<file path="src/rtl/regbank_ctrl.sv">
// regbank_ctrl: four-state instruction controller (IDLE/RD/EX/WB, plus ERR)
// sequencing one ALU instruction per four cycles against an external
// register bank with combinational reads and a registered write port.
// Optional feature macro: REGCTRL_ADDR_CHECK_EN (reject addresses >= NREG).
module regbank_ctrl #(
  parameter int DW   = 9,
  parameter int NREG = 10
) (
  input  logic          clk,
  input  logic          rst,
  input  logic          in_valid,
  output logic          in_ready,
  input  logic [1:0]    in_op,
  input  logic [3:0]    in_dr,
  input  logic [3:0]    in_sr1,
  input  logic [3:0]    in_sr2,
  output logic [3:0]    sr1,
  output logic [3:0]    sr2,
  input  logic [DW-1:0] dsr1,
  input  logic [DW-1:0] dsr2,
  output logic          write,
  output logic [3:0]    dr,
  output logic [DW-1:0] din,
  output logic          done,
  output logic          err
);

  typedef enum logic [2:0] {S_IDLE, S_RD, S_EX, S_WB, S_ERR} state_t;

  localparam logic [1:0] OP_ADD = 2'b00;
  localparam logic [1:0] OP_SUB = 2'b01;
  localparam logic [1:0] OP_AND = 2'b10;

`ifdef REGCTRL_ADDR_CHECK_EN
  localparam logic CHECK_EN = 1'b1;
`else
  localparam logic CHECK_EN = 1'b0;
`endif

  localparam logic [4:0] NREG_L = 5'(NREG);

  state_t        r_state;
  state_t        w_next;
  logic [1:0]    r_op;
  logic [3:0]    r_dr;
  logic [3:0]    r_sr1;
  logic [3:0]    r_sr2;
  logic [3:0]    r_dr_out;
  logic [DW-1:0] r_a;
  logic [DW-1:0] r_b;
  logic [DW-1:0] r_result;
  logic          w_accept;
  logic          w_range_bad;
  logic          w_addr_bad;

  assign in_ready    = (r_state == S_IDLE);
  assign w_accept    = in_valid && in_ready;
  assign w_range_bad = ({1'b0, in_dr}  >= NREG_L) ||
                       ({1'b0, in_sr1} >= NREG_L) ||
                       ({1'b0, in_sr2} >= NREG_L);
  // With the check disabled the range test folds away and ERR is unreachable.
  assign w_addr_bad  = CHECK_EN & w_range_bad;

  // Read addresses and write address are held registers, so the bank sees
  // stable values between instructions.
  assign sr1 = r_sr1;
  assign sr2 = r_sr2;
  assign dr  = r_dr_out;
  assign din = r_result;

  // State register.
  always_ff @(posedge clk or posedge rst) begin
    if (rst) r_state <= S_IDLE;
    else     r_state <= w_next;
  end

  // Next-state and per-state strobes.
  always_comb begin
    w_next = r_state;
    write  = 1'b0;
    done   = 1'b0;
    err    = 1'b0;
    case (r_state)
      S_IDLE: if (w_accept) w_next = w_addr_bad ? S_ERR : S_RD;
      S_RD:   w_next = S_EX;
      S_EX:   w_next = S_WB;
      S_WB: begin
        write  = 1'b1;
        done   = 1'b1;
        w_next = S_IDLE;
      end
      S_ERR: begin
        done   = 1'b1;
        err    = CHECK_EN;
        w_next = S_IDLE;
      end
      default: w_next = S_IDLE;
    endcase
  end

  // Instruction capture on acceptance; source addresses go straight out so
  // they are valid throughout RD.
  always_ff @(posedge clk or posedge rst) begin
    if (rst) begin
      r_op  <= '0;
      r_dr  <= '0;
      r_sr1 <= '0;
      r_sr2 <= '0;
    end else if (w_accept) begin
      r_op  <= in_op;
      r_dr  <= in_dr;
      r_sr1 <= in_sr1;
      r_sr2 <= in_sr2;
    end
  end

  // Operand fetch at the end of RD, execute at the end of EX.
  always_ff @(posedge clk or posedge rst) begin
    if (rst) begin
      r_a      <= '0;
      r_b      <= '0;
      r_result <= '0;
      r_dr_out <= '0;
    end else begin
      if (r_state == S_RD) begin
        r_a <= dsr1;
        r_b <= dsr2;
      end
      if (r_state == S_EX) begin
        r_dr_out <= r_dr;
        case (r_op)
          OP_ADD:  r_result <= r_a + r_b;
          OP_SUB:  r_result <= r_a - r_b;
          OP_AND:  r_result <= r_a & r_b;
          default: r_result <= r_a;
        endcase
      end
    end
  end

endmodule

</file>
<file path="config.mk">
export PLATFORM = asap7
export DESIGN_NAME = regbank_ctrl
export DESIGN_NICKNAME = d
export VERILOG_FILES = /design/src/rtl/regbank_ctrl.sv
export SDC_FILE = /design/constraint.sdc
export NUM_CORES = 1
export LEC_CHECK = 0
export BUFFER_PORTS_ARGS = -buffer_cell BUFx2_ASAP7_75t_R
export CAP_MARGIN = 10
export CORE_MARGIN = 0.75
export CORE_UTILIZATION = 40
export CORNER = TC
export CTS_BUF_LIST = BUFx8_ASAP7_75t_R BUFx16f_ASAP7_75t_R
export DETAILED_ROUTE_END_ITERATION = 8
export GPL_ROUTABILITY_DRIVEN = 0
export PLACE_DENSITY = 0.61
export REMOVE_ABC_BUFFERS = 1
export SLEW_MARGIN = 10
export SYNTH_ARGS = -nofsm -noshare
export SYNTH_HDL_FRONTEND = slang
export SYNTH_SLANG_ARGS = --single-unit
</file>
<file path="constraint.sdc">
# times in ps, capacitances in fF
create_clock -name clk -period 480 [get_ports clk]
set_input_delay 96 -clock clk [delete_from_list [all_inputs] [get_ports clk]]
set_output_delay 96 -clock clk [all_outputs]
set_load 1 [all_outputs]
</file>
==> results.toml, run 1 <==
[route]
wl_um = 704
drc = 0
detail-route-antenna-nets = 0
viasPerCell = 6.02
wl_per_cell_um = 1.61
wl_m4_um = 34
dr_wl_m3_um = 330
num_vias = 2637
detailedRoute.firstPassIterationCount = 4
dr.first_iter.drc_count = 51
wl_m2_um = 298

[cts]
ctsHtreeMaxLevel = 2
hold_buffers = 0
post_cts_resized = 0
cts_root_buf = "BUFx8"
cts_tree = "built"
clkSinkCount = 47
clk_pin_slew_ps = 18
cts_setup_buffers = 0
cts_buffers = 5
clk_path_buf_depth = 2
clk_latency_ps = 49

[floorplanning]
start_util = 0.410
num_rows = 36
io_pins = 60
core_area_um2 = 96.1
dieWidth_um = 11.4
fp.dieH_um = 11.4
die_area_um2 = 130

[outcome]
outcome = "finished clean"

[worst_setup_path]
crit_path_start_kind = "flip-flop"
crit_slowest_cell = "DFFASRHQNx1"
path_class = "flip-flop to flip-flop"
crit_fanout = 8
cp_top_family = "compound AO/OA/AOI/OAI gates"
path_buf_inv = 3
required_ps = 512
worstPathCellList = "INVx8 -> AO21x1 -> XOR2x2 -> FAx1 -> INVx1 -> FAx1 -> INVx1 -> MAJx2 -> OA221x2 -> OA22x2 -> XNOR2x2 -> AOI21x1 -> AO21x1"
end_kind = "flip-flop"
slowest_delay_ps = 83
arrival_ps = 452

[global_routing]
grt-busiest-layer = "M2"
grt_overflow = 0
use_m2 = 0.152
track_usage = 0.0671
grt_max_degree = 48
grt_util_m3 = 0.131
grt_pass1_wl_mm = 1.16
grt_pass1_vias = 2618
m4_usage = 0.0159

[yosys]
synth_common_cells = "47 x DFFASRHQNx1, 41 x OA21x2, 32 x NAND2x1"
ys_ff_latch = 47
synth_area_leaders = "DFFASRHQNx1 45%, OA21x2 11%, NAND2x1 7.1%"
ys_types = 33
syn-cell-area_um2 = 39.3
yosysTopAreaCell = "DFFASRHQNx1"
ys_async_sr_fraction = 1.00
synth_top_area_frac = 0.453
synth-seq-area-share = 0.453
synth_most_common_cell = "DFFASRHQNx1"
avgSynthCellArea_um2 = 0.147
ys.flop_type = "DFFASRHQNx1"
yosysWarnings = 1
syn-instance-count = 267

[timing]
maxSlewHeadroom = 0.348
tns_ps = 0
holdWs_ps = 57.6
clock-skew-final_ps = 2.81
worstMarginPinSlew_ps = 209
period_minus_slack_ps = 420
setup_violations = 0
rsz0062_at_grt = "false"
finalMaxSlewViolations = 0
fmax_mhz = 2380
finalCritPeriodShare = 0.875
hold_violations = 0

[pwr]
internal_power_w = 0.000550
ir_drop_mv = 4.52
power_density_nw_per_um2 = 18700
p_clk_frac = 0.086
p_leak_nw = 30.5
swShare = 0.382
seqPwrFrac = 0.300
p_sw_w = 0.000340
p_comb_frac = 0.615

[finish]
final_core_util = 0.497
area_delta_synth_final_pct = 21.3
drive_above_1_share = 0.399
fill_cells = 532
antennaDiodeCount = 0
final_cells = 438
nets = 403

[worst_hold_path]
hp-class = "flip-flop to flip-flop"

[job]
max_cap_violations = 0

[place]
portBuffers = 58
dpl.hpwl_um = 501
dp.cells = 431
==> flip-flops by register name, indices dropped and copies added, names as in the netlist <==
name     count
din          9
r_a          9
r_b          9
dr           4
r_dr         4
sr1          4
sr2          4
r_op         2
r_state      2
==> metal layers <==
metal,vias up,part of all wire
M1,1021,-
M2,1463,0.42
M3,111,0.47
M4,42,0.048
M5,0,0.058
M6,0,0
M7,-,0
==> worst paths after layout <==
| kind | startpoint | slack, ps | cells past startpoint | end |
|---|---|---|---|---|
| max in group asynchronous | rst | 342 | 2 | r_op[1] |
| min | din[2] | 58 | 1 | din[2] |
| max | r_op[0] | 60 | 13 | din[7] |
| min reg2reg | din[2] | 58 | 1 | din[2] |
| max reg2reg | r_op[0] | 60 | 13 | din[7] |
| min in group asynchronous | rst | 90 | 2 | dr[1] |
==> cell usage in the layout, fill, tap and decap left out, drive strengths merged, types with 6 or more instances in the layout <==
cell type,count
AND2,7
XNOR2,12
INV,31
BUF,66
OA21,41
AO21,31
AND3,6
XOR2,7
NAND2,32
TIEHI,47
DFFASRHQN,47
==> cells by family (layout without fill, tap and decap cells) <==
logic type / Yosys count / in the layout / synth area share
other: 2 / 48 / 0.00222
AOI/OAI and AO/OA: 91 / 91 / 0.243
xor gates and xnor gates: 19 / 19 / 0.0789
adders and majority gates: 7 / 7 / 0.0271
and+or+nand+nor: 57 / 57 / 0.129
buffers and inverters: 44 / 97 / 0.0675
DFF: 47 / 47 / 0.453
==> power groups by stage <==
stage	clock, W	sequential, W	combinational [W]
after floorplan	0	0.000269	0.000468
after global placement	0	0.000270	0.000546
after detailed placement	0	0.000270	0.000548
after CTS	0.0000783	0.000267	0.000551
after global routing	0.0000815	0.000272	0.000576
final	0.0000764	0.000267	0.000547
==> final cells by class <==
cell class | count | area [um^2] | share of cell area
multi-input cells | 174 | 18.8 | 0.394
flip-flops and latches | 47 | 17.8 | 0.373
repair buffers | 61 | 4.49 | 0.0941
well taps | 72 | 2.10 | 0.0440
tie cells | 48 | 2.10 | 0.0440
inverters | 29 | 1.39 | 0.0290
clock buffers | 5 | 0.875 | 0.0183
clock inverters | 2 | 0.160 | 0.00336
==> worst reg2reg max path, stage delays in order, from the launching register on <==
cell and delay [ps]:
DFFASRHQNx1 83, INVx8 17, AO21x1 23, XOR2x2 30, FAx1 24, INVx1 24, FAx1 35, INVx1 18
MAJx2 35, OA221x2 33, OA22x2 27, XNOR2x2 27, AOI21x1 11, AO21x1 17
==> per-stage QoR <==
stage / setup slack [ps] / instance area [um^2] / power (W)
after floorplan: 43.9 / 40.1 / 0.000736
after global placement: 65.9 / 46.7 / 0.000816
after detailed placement: 62.1 / 46.7 / 0.000819
after CTS: 57.9 / 47.7 / 0.000896
after global routing: 45.8 / 47.7 / 0.000929
final: 60.1 / 47.7 / 0.000890
(Power assumes the default switching activity.)
==> inputs of run 2 (changes only) <==
==> constraint.sdc (replaced) <==
# times in ps, capacitances in fF
create_clock -name clk -period 540 [get_ports clk]
set_input_delay 108 -clock clk [delete_from_list [all_inputs] [get_ports clk]]
set_output_delay 108 -clock clk [all_outputs]
set_load 1 [all_outputs]
==> results.toml, run 2 (synthesis results as in run 1) <==
[outcome]
outcome = "finished clean"

[timing]
maxSlewHeadroom = 0.359
finalCritPeriodShare = 0.834
setup_violations = 0
finalMaxSlewViolations = 0
rsz0062_at_grt = "false"
period_minus_slack_ps = 450
hold_violations = 0
fmax_mhz = 2220
clock-skew-final_ps = 2.89
tns_ps = 0
holdWs_ps = 58.0
worstMarginPinSlew_ps = 205

[cts]
cts_tree = "built"
hold_buffers = 0
clk_pin_slew_ps = 19
post_cts_resized = 0
clk_latency_ps = 49
cts_setup_buffers = 0
clk_path_buf_depth = 2
cts_buffers = 5
cts_root_buf = "BUFx8"
clkSinkCount = 47
ctsHtreeMaxLevel = 2

[floorplanning]
fp.dieH_um = 11.4
num_rows = 36
die_area_um2 = 130
start_util = 0.410
core_area_um2 = 96.1
dieWidth_um = 11.4
io_pins = 60

[route]
wl_m4_um = 45
drc = 0
num_vias = 2658
dr_wl_m3_um = 320
wl_um = 689
dr.first_iter.drc_count = 87
wl_m2_um = 283
viasPerCell = 6.07
detailedRoute.firstPassIterationCount = 2
wl_per_cell_um = 1.57
detail-route-antenna-nets = 0

[worst_setup_path]
path_class = "flip-flop to flip-flop"
r2r_setup_slack_ps = 90
r2r_end = "din[7]"
path_buf_inv = 3
cp-endpoint = "din[7]"
worstPathCellList = "INVx8 -> AO21x1 -> XOR2x2 -> FAx1 -> INVx1 -> FAx1 -> INVx1 -> MAJx2 -> OA221x2 -> OA22x2 -> XNOR2x2 -> AOI21x1 -> AO21x1"
crit_fanout = 9
crit_slowest_cell = "DFFASRHQNx1"
slowest_delay_ps = 106
arrival_ps = 482
rr_worst_depth = 13
cp.depth = 13
crit_path_start_kind = "flip-flop"
end_kind = "flip-flop"
startpoint = "r_op[0]"
cp_top_family = "compound AO/OA/AOI/OAI gates"
required_ps = 572
r2r-start = "r_op[0]"

[pwr]
power_density_nw_per_um2 = 16700
ir_drop_mv = 5.86
p_leak_nw = 30.7

[finish]
final_cell_mix = "58 x BUFx2, 47 x DFFASRHQNx1, 47 x TIEHIx1"
fill_cells = 538
antennaDiodeCount = 0
layout_commonest_cell = "BUFx2"
area_delta_synth_final_pct = 21.6
drive_above_1_share = 0.399
multi_input_area_um2 = 18.8
final_area_um2 = 47.8
seqCellArea_um2 = 17.8
nets = 402

[global_routing]
track_usage = 0.0654
grt_overflow = 0
grt_pass1_vias = 2533
grt_pass1_wl_mm = 1.12
grt_max_degree = 48

[place]
dpl.hpwl_um = 496
portBuffers = 58
place_area_um2 = 46.6

[worst_hold_path]
hold_depth = 1
hp-class = "flip-flop to flip-flop"

[job]
max_cap_violations = 0
[run 2: report_power, final]
part           switching [W]  leakage [nW]  internal [W]  total [W]
sequential         0.0000556          8.80      0.000184   0.000240
combinational       0.000212          20.2      0.000270   0.000482
clock              0.0000363          1.66     0.0000400  0.0000763
[run 2: metrics by stage]
step                std cells  total power (W)  utilization  setup slack [ps]
finish                    438         0.000798        0.498              89.7
global route              438         0.000832        0.498              76.1
CTS                       438         0.000802        0.498              90.5
detailed placement        430         0.000726        0.485              93.2
global placement          430         0.000723        0.485              98.6
floorplan                 298         0.000655            -               104
[run 2: cell type report]
| cell class | instances | share of cell area |
|---|---|---|
| clock buffers | 6 | 0.0220 |
| well taps | 72 | 0.0439 |
| flip-flops and latches | 47 | 0.373 |
| repair buffers | 60 | 0.0921 |
| clock inverters | 2 | 0.00396 |
| inverters | 29 | 0.0290 |
| tie cells | 48 | 0.0439 |
| multi-input cells | 174 | 0.393 |
[run 2: worst min path at each step]
stage	slack, ps	start	end
2_1_floorplan	56	din[2]	din[2]
3_3_place_gp	58	din[2]	din[2]
3_5_place_dp	58	din[1]	din[1]
4_1_cts	58	din[1]	din[1]
5_1_grt	60	din[2]	din[2]
6_report	58	din[1]	din[1]
[run 2: routing by layer]
layer | track usage | vias to the layer above | part of all wire
M1 | - | 1020 | -
M2 | 0.147 | 1467 | 0.41
M3 | 0.128 | 125 | 0.46
M4 | 0.0171 | 46 | 0.065
M5 | 0.0296 | 0 | 0.058
M6 | 0 | 0 | 0
M7 | 0 | - | 0
